## config.mk

```make
export PLATFORM = ihp-sg13g2
export DESIGN_NAME = dff_counter_slice
export DESIGN_NICKNAME = d
export VERILOG_FILES = /design/src/rtl/qlf_slice_pkg.sv /design/src/rtl/slice_carry_cell.sv /design/src/rtl/dff_counter_slice.sv
export SDC_FILE = /design/constraint.sdc
export NUM_CORES = 1
export LEC_CHECK = 0
export ABC_AREA = 1
export BUFFER_PORTS_ARGS = -buffer_cell sg13g2_buf_2
export CAP_MARGIN = 20
export CELL_PAD_IN_SITES_DETAIL_PLACEMENT = 1
export CELL_PAD_IN_SITES_GLOBAL_PLACEMENT = 1
export CORE_MARGIN = 20
export CORE_UTILIZATION = 25
export DETAILED_ROUTE_END_ITERATION = 16
export PLACE_DENSITY = 0.56
export SYNTH_ARGS = -nofsm -noshare
export SYNTH_HDL_FRONTEND = slang
export SYNTH_SLANG_ARGS = --single-unit
```

## constraint.sdc

```tcl
create_clock -name C -period 1.6 [get_ports C]
set_input_delay 0.16 -clock C [delete_from_list [all_inputs] [get_ports C]]
set_output_delay 0.16 -clock C [all_outputs]
set_load 0.05 [all_outputs]
```

## src/rtl/qlf_slice_pkg.sv

```systemverilog
// Shared definitions for the qlf_k6n10f register slice: operation encoding
// and the largest slice width the carry chain model is meant for.
package qlf_slice_pkg;

  localparam int SLICE_MAX_WIDTH = 32;

  typedef enum logic [1:0] {
    SLICE_HOLD  = 2'b00,
    SLICE_SHIFT = 2'b01,
    SLICE_UP    = 2'b10,
    SLICE_DOWN  = 2'b11
  } slice_mode_e;

endpackage

```

## src/rtl/slice_carry_cell.sv

```systemverilog
// One bit of the slice's ripple chain, same function as the library carry
// cell: propagate selects between carry-in and generate.
module slice_carry_cell (
  input  logic p,
  input  logic g,
  input  logic cin,
  output logic sumout,
  output logic cout
);

  assign sumout = p ^ cin;
  assign cout   = p ? cin : g;

endmodule

```

## src/rtl/dff_counter_slice.sv

```systemverilog
// WIDTH-bit register slice: register, shift register or up/down counter
// built on a per-bit carry chain. Sync reset/set, clock enable, parallel load.
// Build option: define QLF_SLICE_SATURATE_EN to make UP/DOWN stop at the
// bounds (CO held high on every blocked step) instead of wrapping.
// Intended for WIDTH in 1..SLICE_MAX_WIDTH.
module dff_counter_slice
  import qlf_slice_pkg::*;
#(
  parameter int               WIDTH   = 8,
  parameter logic [WIDTH-1:0] INIT    = '0,
  parameter logic [WIDTH-1:0] SET_VAL = '1
) (
  input  logic             C,
  input  logic             R,
  input  logic             S,
  input  logic             E,
  input  logic             L,
  input  logic [1:0]       MODE,
  input  logic [WIDTH-1:0] D,
  input  logic             SI,
  output logic [WIDTH-1:0] Q,
  output logic             SO,
  output logic             CO
);

  slice_mode_e      mode_dec;
  logic             is_down;
  logic [WIDTH-1:0] p_vec;
  logic [WIDTH-1:0] g_vec;
  logic [WIDTH-1:0] sum;
  logic [WIDTH:0]   carry;
  logic [WIDTH-1:0] shifted;
  logic [WIDTH-1:0] q_next;
  logic             co_next;

  assign mode_dec = slice_mode_e'(MODE);
  assign is_down  = (mode_dec == SLICE_DOWN);

  // UP adds zero with carry-in 1; DOWN adds all-ones with carry-in 0.
  // With b = 0 or all-ones, p = q ^ b and g = q & b.
  assign p_vec    = Q ^ {WIDTH{is_down}};
  assign g_vec    = Q & {WIDTH{is_down}};
  assign carry[0] = ~is_down;

  genvar i;
  generate
    for (i = 0; i < WIDTH; i++) begin : g_chain
      slice_carry_cell u_cell (
        .p      (p_vec[i]),
        .g      (g_vec[i]),
        .cin    (carry[i]),
        .sumout (sum[i]),
        .cout   (carry[i+1])
      );
    end
  endgenerate

  // Truncating cast keeps this valid for WIDTH=1 (Q <= SI).
  assign shifted = WIDTH'({Q, SI});

  // Next-state mux in priority order: R > S > !E > L > MODE.
  always_comb begin
    q_next  = Q;
    co_next = 1'b0;
    if (R) begin
      q_next = INIT;
    end else if (S) begin
      q_next = SET_VAL;
    end else if (!E) begin
      q_next = Q;
    end else if (L) begin
      q_next = D;
    end else begin
      unique case (mode_dec)
        SLICE_HOLD:  q_next = Q;
        SLICE_SHIFT: q_next = shifted;
        SLICE_UP: begin
          // Top carry-out is 1 exactly when Q is all-ones.
`ifdef QLF_SLICE_SATURATE_EN
          if (carry[WIDTH]) begin
            q_next  = Q;
            co_next = 1'b1;
          end else begin
            q_next  = sum;
          end
`else
          q_next  = sum;
          co_next = carry[WIDTH];
`endif
        end
        SLICE_DOWN: begin
          // Top carry-out is 0 exactly when Q is zero (borrow).
`ifdef QLF_SLICE_SATURATE_EN
          if (!carry[WIDTH]) begin
            q_next  = Q;
            co_next = 1'b1;
          end else begin
            q_next  = sum;
          end
`else
          q_next  = sum;
          co_next = ~carry[WIDTH];
`endif
        end
        default: q_next = Q;
      endcase
    end
  end

  // Q and CO registers; reset is folded into the next-state mux.
  always_ff @(posedge C) begin
    Q  <= q_next;
    CO <= co_next;
  end

  assign SO = Q[WIDTH-1];

endmodule

```

-- Yosys cells after proc, flatten, opt, wreduce, memory -nomap -nowiden
Index checks and enable logic that the tools add are counted.
- register bits: 9
- output and inout port bits: 10
- logic and storage cells: 37
- equality and inequality tests: 4
- mux-type cells: 13
- bitwise gates (word level): 13
- reductions and logical operators: 5
- operators with widths (kind ; number):
    8-bit two-way mux ; 3
    8-bit one-hot mux with 2 select lines ; 1
    8-bit bitwise AND ; 1
    1-bit two-way mux ; 8
    1-bit XOR ; 8
    8-bit XOR ; 1
    2-bit equality test, second input constant ; 2
    4-bit OR reduction ; 1
    3-bit != test, second input constant ; 1
    1-bit inverter ; 3
    2-bit by 1-bit equality test with 1-bit output, second input constant ; 1
    2-bit logical NOT ; 1
    1-bit one-hot mux with 2 select lines ; 1
    2-bit AND reduction ; 1
    2-bit nonzero test ; 1
    2-bit OR reduction ; 1

-- Logic depth before layout (Yosys ltp)
Gate-level depths: netlist of run 1.
- depth after elaboration: 14
- depth in mapped cells: 17
- gate-level depth less buffers: 17

-- Modules after synthesis
From an unflattened synthesis of run 1, not the netlist that was laid out.
- cell total of the unflattened synthesis: 157
- area, all modules: 1787.2 sq um
- modules (own cells, without submodules) (module ; instances ; cells each ; area an instance (sq um) ; sequential area each (sq um)):
    dff_counter_slice ; 1 ; 117 ; 1438.8 ; 440.9
    slice_carry_cell ; 8 ; 5 ; 43.5 ; 0.0

-- Worst setup path after synthesis of run 1
Ideal clock, no wire load.
- kind: register -> register
- start point: reg Q[1]
- end point: reg Q[7]
- setup time: 125 ps
- data arrival time: 1173 ps
- required time: 1475 ps
- slack: 303 ps
- stages on the path, launching flop included: 17
- period minus slack after synthesis: 1297 ps
- path through: dfrbpq_1 > inv_1 > nand2_1 > nand2_1 > nand2_2 > nand2_1 > nand2_2 > nand2_2 > nand2_2 > nand2_2 > nand2_2 > nand2_2 > nand2_2 > nand2_2 > nand3_1 > nand3_1 > a21oi_1
- cells in the longest elaborated chain, start to end: 12
- RTL lines (item ; RTL line ; source):
    start, declared ; dff_counter_slice.sv:21 ; output logic [WIDTH-1:0] Q,
    start signal, assigned ; dff_counter_slice.sv:112 ; Q <= q_next;
    8-bit bitwise AND or 8-bit XOR (tied branches) ; dff_counter_slice.sv:42, dff_counter_slice.sv:41 ;
    1-bit two-way mux (*) (6 in a row) ; slice_carry_cell.sv:12 ; assign cout = p ? cin : g;
    1-bit XOR (*) ; slice_carry_cell.sv:11 ; assign sumout = p ^ cin;
    8-bit one-hot mux with 2 select lines (*) ; dff_counter_slice.sv:74 ; unique case (mode_dec)
    8-bit two-way mux (*) ; dff_counter_slice.sv:71 ; end else if (L) begin
    8-bit two-way mux (*) ; dff_counter_slice.sv:69 ; end else if (!E) begin
    8-bit two-way mux (*) ; dff_counter_slice.sv:67 ; end else if (S) begin
Every way passes the cells marked *; elsewhere a longest branch is shown, timed or not. The select of a mux whose other input is x is not followed.
A chain may end at the register's enable or synchronous reset.

-- Worst setup path in the final report of run 1
Ends and elaborated chain as after synthesis.

==> results.cfg, run 1 <==
[run_status]
outcome = completed

[clock_network]
clkSlewWorstSetupHoldPaths_ps = 50
cts_inserted_buffers = 3
hold_buffers = 0
ctsResizeCount = 0
clock_latency_ps = 170
cts_htree_levels = 1
cts.sinks = 9
tritoncts = built
cts_root_buf = buf_4
postCtsSetupBuffers = 0
ctsLongestPathBuffers = 2

[placement]
place_area_mm2 = 0.00160
place.port_buffers = 25
dpl.cell_count = 136
gp_congestion = 0.496
hpwl_um = 2760

[worst_setup_path]
crit_slowest_cell = dfrbpq_1
worstSetupPathType = reg2reg
critical-path-top-delay-family = simple AND/OR/NAND/NOR gates
crit_arrival_ps = 1350
r2r_setup_slack_ps = 290
cp.required_ps = 1650
path_buf_inv = 1
worstSetupEndpointType = flip-flop
cp_max_fo = 5
crit_path_frequent_cell = nand2_2
critPathMaxStageDelay_ps = 220
path_cells = inv_1 > nand2_1 > nand2_1 > nand2_2 > nand2_1 > nand2_2 > nand2_2 > nand2_2 > nand2_2 > nand2_2 > nand2_2 > nand2_2 > nand2_2 > nand2_2 > nand2_1 > nand3_1 > a21oi_1
start_kind = flip-flop

[drt]
metal3_length_um = 1500
topRoutingLayerUsed = Metal3
wirelength_um = 3440
drt-pass1-iter-count = 4
drt_iter0_markers = 30
vias_per_cell = 5.47
routed-wl-metal4_um = 0
drc = 0
wl_per_cell_um = 24.6
num_vias = 766
ant_nets = 0
wl_metal2_um = 1940

[synthesis]
ys_seq_elements = 9
synth_cells = 101
yosysTopAreaCellShare_pct = 33.9
yosysMostFrequentCell = a21oi_1
syn_avg_cell_area_um2 = 12.9
synth.distinct_cells = 15
yosysTopAreaCell = dfrbpq_1
synth.area.top_cells = dfrbpq_1, a21oi_1, o21ai_1
synth_sequential_area_ratio_pct = 33.9
netlist_top_cells_count = a21oi_1, nand2_1, o21ai_1
synth_flop_cell = dfrbpq_1
syn_area_mm2 = 0.00130
yosys_warnings = 1

[floorplan]
die_h_um = 112
die_area_mm2 = 0.0126
fp.dieW_um = 112
start_util_pct = 26.7
core_mm2 = 0.00487
rows = 18
tapCellCount = 0
io_pins = 26

[grt]
grt_max_degree = 9
grt_pass1_vias = 846
antenna_found_initial = 0
grt_first_pass_wirelength_um = 5420
grt_usage_pct = 4.01
gr-total-overflow = 0

[sta]
worst_slew_pin_slew_ps = 349
grt_setup_unrepaired = false
hold_viol_final = 0
finalMaxSlewViolations = 0
drv_fanout = 0
setup_tns_ps = 0
finClkSkew_ps = 0.798
slew_headroom_pct = 86.1
fin_crit_ps = 1310
setup_violations = 0
hold_slack_ps = 167
max_freq_ghz = 0.765
finalCritPeriodShare_pct = 81.7

[final_layout]
synthToLayoutAreaGrowth_pct = 26.8
nets = 157
utilization_pct = 33.9
stdcell_count = 140
layout-drive-gt1-share_pct = 28.6
final_area_mm2 = 0.00165
diodes = 0

[worst_hold_path]
hp-class = in2reg

[power_and_ir_drop]
irDropWorstVdd_mv = 3.69
p_leak_nw = 193
power.density_mw_per_mm2 = 378

[job]
cap_viol_max_count = 0
layer usage:
metal / vias to the layer above / global-route usage (%)
Metal5: - / 0
Metal4: 0 / 0
Metal3: 0 / 6.20
Metal2: 338 / 10.4
Metal1: 428 / -
area by class of cell:
class	instances	area, µm²
multi-input combinational	80	782
fill	380	3220
tie	9	65.3
clock inverter	1	5.44
timing repair buffer	29	256
inverter	9	54.4
sequential	9	441
clock buffer	3	43.5
layout by cell type, fill, tap and decap left out:
cell      instances
nand2_1          15
nand2_2          11
dfrbpq_1          9
xnor2_1           6
o21ai_1          14
nand3_1           7
nor2_1            2
nand2b_1          1
buf_2            25
inv_1             9
inv_4             1
a221oi_1          6
a21oi_1          17
buf_1             4
nand4_1           1
tiehi             9
buf_4             3
state kept, by name (all words and copies together) (netlist names):
name,count
Q,8
CO,1
worst min-delay path: stages:
cell and delay [ps]:
buf_2 70, nand4_1 50, a21oi_1 30
cells by family after synthesis:
group / synth area share (%)
other: 0.559
buffers and inverters: 5.31
XOR/XNOR: 6.70
AO/OA/AOI/OAI: 28.4
flip-flops: 33.9
AND/OR/NAND/NOR: 25.1
report_power, final:
group          switching (mW)  internal (mW)  total (mW)
clock                  0.0656         0.0710       0.137
combinational           0.100         0.0487       0.149
sequential             0.0153          0.321       0.337
per-stage QoR:
stage | worst slack (ps) | total power [mW]
floorplan | 303 | 0.440
finish | 293 | 0.623
global placement | 147 | 0.490
detailed placement | 132 | 0.491
global route | 117 | 0.655
CTS | 282 | 0.628
final timing paths:
kind / from / cells past startpoint / endpoint
min reg2reg: Q[7] / 2 / CO
max: Q[1] / 17 / Q[7]
min: E / 3 / CO
max reg2reg: Q[1] / 17 / Q[7]
Power figures use the tool's default switching activity.
==> inputs of run 2 (changes only) <==
--- a/config.mk
+++ b/config.mk
@@ -5,7 +5,7 @@
 export SDC_FILE = /design/constraint.sdc
 export NUM_CORES = 1
 export LEC_CHECK = 0
-export ABC_AREA = 1
+export ABC_AREA = 0
 export BUFFER_PORTS_ARGS = -buffer_cell sg13g2_buf_2
 export CAP_MARGIN = 20
 export CELL_PAD_IN_SITES_DETAIL_PLACEMENT = 1
==> constraint.sdc (replaced) <==
create_clock -name C -period 1.1 [get_ports C]
set_input_delay 0.11 -clock C [delete_from_list [all_inputs] [get_ports C]]
set_output_delay 0.11 -clock C [all_outputs]
set_load 0.05 [all_outputs]
==> run 2 against run 1 <==
Against the previous run: register-to-register slack got worse by 260 ps; cell count increased by 25%; global-route usage increased by 0.40 points; fmax is 23% higher; count of clock-buffer cells in the layout stayed put; critical endpoint unchanged; largest cell class unchanged.
==> results.cfg, run 2 <==
[clock_network]
cts.sinks = 9
cts_inserted_buffers = 3
hold_buffers = 0
cts_htree_levels = 1
ctsLongestPathBuffers = 2
cts_root_buf = buf_4
tritoncts = built
clock_latency_ps = 180
clkSlewWorstSetupHoldPaths_ps = 50

[sta]
hold_viol_final = 0
setup_violations = 0
drv_fanout = 0
finalMaxSlewViolations = 0
worst_slew_pin_slew_ps = 190
hold_slack_ps = 116
fin_crit_ps = 1060
grt_setup_unrepaired = true
max_freq_ghz = 0.941
slew_headroom_pct = 92.4
finClkSkew_ps = 9.58
finalCritPeriodShare_pct = 96.6

[synthesis]
synth_comb_area_leader = simple AND/OR/NAND/NOR gates
synth_xor_xnor_area_share_pct = 1.85
netlist_top_cells_count = o21ai_1, a21oi_1, and2_1, dfrbpq_1, inv_1
synth_flop_cell = dfrbpq_1
synth_sequential_area_ratio_pct = 28.2
syn_area_mm2 = 0.00157
syn_avg_cell_area_um2 = 12.6
synth_cells = 124
yosys_warnings = 1
synth-compound-area-share_pct = 27.7
yosysTopAreaCell = dfrbpq_1
synth.distinct_cells = 28
yosysMostFrequentCell = o21ai_1
synth.area.top_cells = dfrbpq_1, o21ai_1, a21oi_1
muxShareOfSynthArea_pct = 0
yosysTopAreaCellShare_pct = 28.2
ys_seq_elements = 9
synth_simple_gate_area_share_pct = 33.5

[worst_setup_path]
critical-path-top-delay-family = simple AND/OR/NAND/NOR gates
critPathMaxStageDelay_ps = 200
path_buf_inv = 0
r2r_setup_slack_ps = 40
worstSetupPathType = reg2reg
crit_slowest_cell = dfrbpq_2
crit_arrival_ps = 1130
cp.required_ps = 1160
worstSetupEndpointType = flip-flop
start_kind = flip-flop
path_cells = nor4_2 > nand4_1 > a21o_1 > a221oi_1 > and2_1
cp_max_fo = 3
r2r_cells = 5
r2r-end = Q[7]
rr_startpoint = Q[3]

[placement]
hpwl_um = 3580
place.port_buffers = 25
gp_congestion = 0.501

[floorplan]
start_util_pct = 26.3
die_area_mm2 = 0.0142
tapCellCount = 0
rows = 20
fp.dieW_um = 119
die_h_um = 119
io_pins = 26
core_mm2 = 0.00595

[job]
cap_viol_max_count = 0

[final_layout]
diodes = 0
top_register = Q
reg.largest.list = Q: 8 flops, CO: 1 flops
layout_commonest_cell = buf_2
layout-drive-gt1-share_pct = 25.7
mostFrequentLayoutCells = buf_2, buf_1, o21ai_1
utilization_pct = 33.9
largest_register_ffs = 8
synthToLayoutAreaGrowth_pct = 28.7
nets = 192

[power_and_ir_drop]
irDropWorstVdd_mv = 5.54
switching_share_pct = 29.3
power.density_mw_per_mm2 = 480
power_frac_clock_pct = 19.9
intPower_mw = 0.684
switchingPower_mw = 0.284
p_comb_share_pct = 28.3
p_leak_nw = 237
power_frac_seq_pct = 51.8

[drt]
drc = 0
ant_nets = 0
wl_per_cell_um = 25.7
drt-pass1-iter-count = 4
num_vias = 1054
wirelength_um = 4490
vias_per_cell = 6.02
drt_iter0_markers = 53

[run_status]
outcome = completed

[grt]
antenna_found_initial = 0
grt_pass1_vias = 1072
grt_max_degree = 9
gr-total-overflow = 0
grt_usage_pct = 4.41
grt_first_pass_wirelength_um = 6840

[worst_hold_path]
hp-class = in2reg
hold_start = R
holdPathEnd = Q[4]
hold_depth = 2
[run 2: cell count changes in the layout (fill, tap and decap cells not counted), sizes merged, moves of 4 or more]
cell,delta
nand3,-6
a21oi,-5
nor4,+4
buf,+16
nand2b,+7
nand2,-19
nor2b,+5
nor3,+8
xnor2,-5
a22oi,+4
and2,+9
a21o,+8
[run 2: power by group through the flow]
stage | Sequential [mW] | Combinational, mW | Clock [mW]
after global routing | 0.504 | 0.300 | 0.211
after floorplan | 0.549 | 0.141 | 0
after CTS | 0.500 | 0.272 | 0.201
after global placement | 0.504 | 0.265 | 0
after detailed placement | 0.506 | 0.269 | 0
final | 0.501 | 0.274 | 0.193
[run 2: cell type report]
| type | count | area (µm²) |
|---|---|---|
| tie | 9 | 65.3 |
| sequential | 9 | 452 |
| fill | 459 | 3940 |
| inverter | 9 | 49.0 |
| clock buffer | 3 | 43.5 |
| clock inverter | 1 | 5.44 |
| timing repair buffer | 45 | 376 |
| multi-input combinational | 99 | 1030 |
[run 2: layer usage]
metal / global-route usage, % / vias to the layer above / routed length [µm]
Metal5: 0 / - / 0
Metal4: 0.102 / 0 / 116
Metal3: 6.65 / 29 / 1910
Metal2: 11.5 / 479 / 2470
Metal1: - / 546 / -
[run 2: how the worst max path moves through the flow]
stage | from | end | slack [ps] | depth (start not counted)
CTS | Q[2] | Q[7] | 30 | 5
global route | Q[3] | Q[7] | -20 | 5
global placement | Q[5] | Q[7] | 20 | 5
floorplan | Q[3] | Q[7] | -6 | 6
detailed placement | Q[5] | Q[7] | -10 | 5
finish | Q[3] | Q[7] | 40 | 5
[run 2: logic make-up (layout without fill, tap and decap cells)]
| kind of cell | Yosys count | count (layout) |
|---|---|---|
| AO/OA/AOI/OAI | 42 | 42 |
| flip-flops | 9 | 9 |
| AND/OR/NAND/NOR | 55 | 55 |
| buffers and inverters | 15 | 58 |
| XOR/XNOR | 2 | 2 |
| other | 1 | 9 |
[run 2: what timing repair did]
action,4_1_cts,5_1_grt
setup endpoints to repair,2,6
gates resized for setup,1,6
setup buffers,1,1
pin swaps,1,2
[run 2: through the flow]
| stage | power [mW] | TNS [ps] | setup WS [ps] | instance area (µm²) | cells |
|---|---|---|---|---|---|
| 2_1_floorplan | 0.689 | -5.51 | -5.51 | 1630 | 132 |
| 3_3_place_gp | 0.769 | 0 | 20.3 | 1910 | 169 |
| 3_5_place_dp | 0.775 | -9.69 | -9.69 | 1910 | 169 |
| 4_1_cts | 0.973 | 0 | 26.2 | 1980 | 174 |
| 6_report | 0.968 | 0 | 37.6 | 2020 | 175 |
| 5_1_grt | 1.02 | -72.6 | -24.0 | 2020 | 175 |
==> inputs of run 3 (changes only) <==
--- a/config.mk
+++ b/config.mk
@@ -13,7 +13,7 @@
 export CORE_MARGIN = 20
 export CORE_UTILIZATION = 25
 export DETAILED_ROUTE_END_ITERATION = 16
-export PLACE_DENSITY = 0.56
+export PLACE_DENSITY = 0.54
 export SYNTH_ARGS = -nofsm -noshare
 export SYNTH_HDL_FRONTEND = slang
 export SYNTH_SLANG_ARGS = --single-unit
==> constraint.sdc (replaced) <==
create_clock -name C -period 1.24 [get_ports C]
set_input_delay 0.124 -clock C [delete_from_list [all_inputs] [get_ports C]]
set_output_delay 0.124 -clock C [all_outputs]
set_load 0.05 [all_outputs]
==> run 3 against run 2 <==
Against the previous run: global-route usage shrank 0.080 points; routed wire length fell by 2.2%; total power fell by 13%; sequential power shrank 13%; critical path type unchanged; largest cell class unchanged.
==> results.cfg, run 3 (synthesized netlist as in run 2, its figures left out) <==
[floorplan]
fp.dieW_um = 119
die_area_mm2 = 0.0142
core_mm2 = 0.00595
die_h_um = 119
io_pins = 26
rows = 20
tapCellCount = 0
start_util_pct = 26.3

[sta]
grt_setup_unrepaired = false
worst_slew_pin_slew_ps = 213
setup_tns_ps = 0
finalCritPeriodShare_pct = 91.6
slew_headroom_pct = 91.5
finClkSkew_ps = 5.61
hold_viol_final = 0
setup_violations = 0
fin_crit_ps = 1140
finalMaxSlewViolations = 0
max_freq_ghz = 0.881
hold_slack_ps = 141
drv_fanout = 0

[grt]
grt_first_pass_wirelength_um = 6750
antenna_found_initial = 0
grt_max_degree = 9
grt_use_metal3_pct = 6.53
grt_usage_pct = 4.33
grt_use_metal4_pct = 0
gr-total-overflow = 0
busiest_layer = Metal2
grt_pass1_vias = 1027
grt_util_metal2_pct = 11.4

[worst_setup_path]
worstSetupEndpointType = flip-flop
start_kind = flip-flop
crit_arrival_ps = 1190
cp_max_fo = 5
critical-path-top-delay-family = simple AND/OR/NAND/NOR gates
rr_startpoint = Q[5]
critPathMaxStageDelay_ps = 240
path_buf_inv = 0
startpoint = Q[5]
cp.required_ps = 1290
crit_slowest_cell = dfrbpq_1
path_cells = nand4_1 > nor4_1 > and2_1 > a21o_1 > and3_1
worstSetupPathType = reg2reg

[drt]
drt-pass1-iter-count = 4
wl_per_cell_um = 26.3
ant_nets = 0
drc = 0
num_vias = 982
drt_iter0_markers = 41
wirelength_um = 4390
vias_per_cell = 5.88

[clock_network]
hold_buffers = 0
cts.sinks = 9
cts_root_buf = buf_4
clock_latency_ps = 170
cts_htree_levels = 1
cts_inserted_buffers = 3
ctsLongestPathBuffers = 2
tritoncts = built
clkSlewWorstSetupHoldPaths_ps = 50

[placement]
place.port_buffers = 25
hpwl_um = 3710
gp_congestion = 0.502
dpl.cell_count = 163

[job]
cap_viol_max_count = 0

[final_layout]
nets = 184
stdcell_count = 167
synthToLayoutAreaGrowth_pct = 21.8
reg.largest.list = Q: 8 flops, CO: 1 flops
top_register = Q
layout-drive-gt1-share_pct = 18.6
largest_register_ffs = 8
utilization_pct = 32.0
mostFrequentLayoutCells = buf_2, o21ai_1, a21oi_1
layout_commonest_cell = buf_2
diodes = 0

[worst_hold_path]
hold_start = R
hp-class = in2reg

[power_and_ir_drop]
p_leak_nw = 240
power_mw = 0.844
power.density_mw_per_mm2 = 442
irDropWorstVdd_mv = 1.16

[run_status]
outcome = completed
-- run 3: cell count changes in the layout (fill, tap and decap cells not counted), moves of 2 or more --
cell / change
buf_1: -7
dfrbpq_1: +6
dfrbpq_2: -6
nor2_1: +2
nor2_2: -2
nor3_1: +2
nor3_2: -2
-- run 3: timing repair --
action | 4_1_cts | 5_1_grt
resized for setup | 0 | 1
setup endpoints to repair | 0 | 1
setup buffers | 0 | 0
-- run 3: final timing paths --
path / end / slack, ps / depth (start not counted)
max: CO / 100 / 5
min: Q[4] / 140 / 2
max reg2reg: CO / 100 / 5
min reg2reg: Q[6] / 420 / 2
-- run 3: where the power goes --
part	internal (mW)	switching, mW
clock	0.0914	0.0794
sequential	0.419	0.0169
combinational	0.0858	0.151
-- run 3: layer usage --
| layer | wire, µm | part of all wire, % | vias to the layer above |
|---|---|---|---|
| Metal1 | - | - | 526 |
| Metal2 | 2450 | 56 | 448 |
| Metal3 | 1900 | 43 | 8 |
| Metal4 | 39 | 0.89 | 0 |
| Metal5 | 0 | 0 | - |
-- run 3: layout make-up --
| cell class | count | area (µm²) |
|---|---|---|
| inverters | 9 | 49.0 |
| clock buffers | 3 | 43.5 |
| clock inverters | 1 | 5.44 |
| tie cells | 9 | 65.3 |
| flip-flops and latches | 9 | 441 |
| multi-input cells | 99 | 987 |
| repair buffers | 37 | 316 |
| fillers | 482 | 4040 |
-- run 3: per-stage QoR --
step / worst slack [ps] / cell area [µm²]
finish: 104 / 1910
detailed placement: 125 / 1860
global route: 38.0 / 1910
floorplan: 31.0 / 1620
global placement: 160 / 1860
CTS: 96.8 / 1910
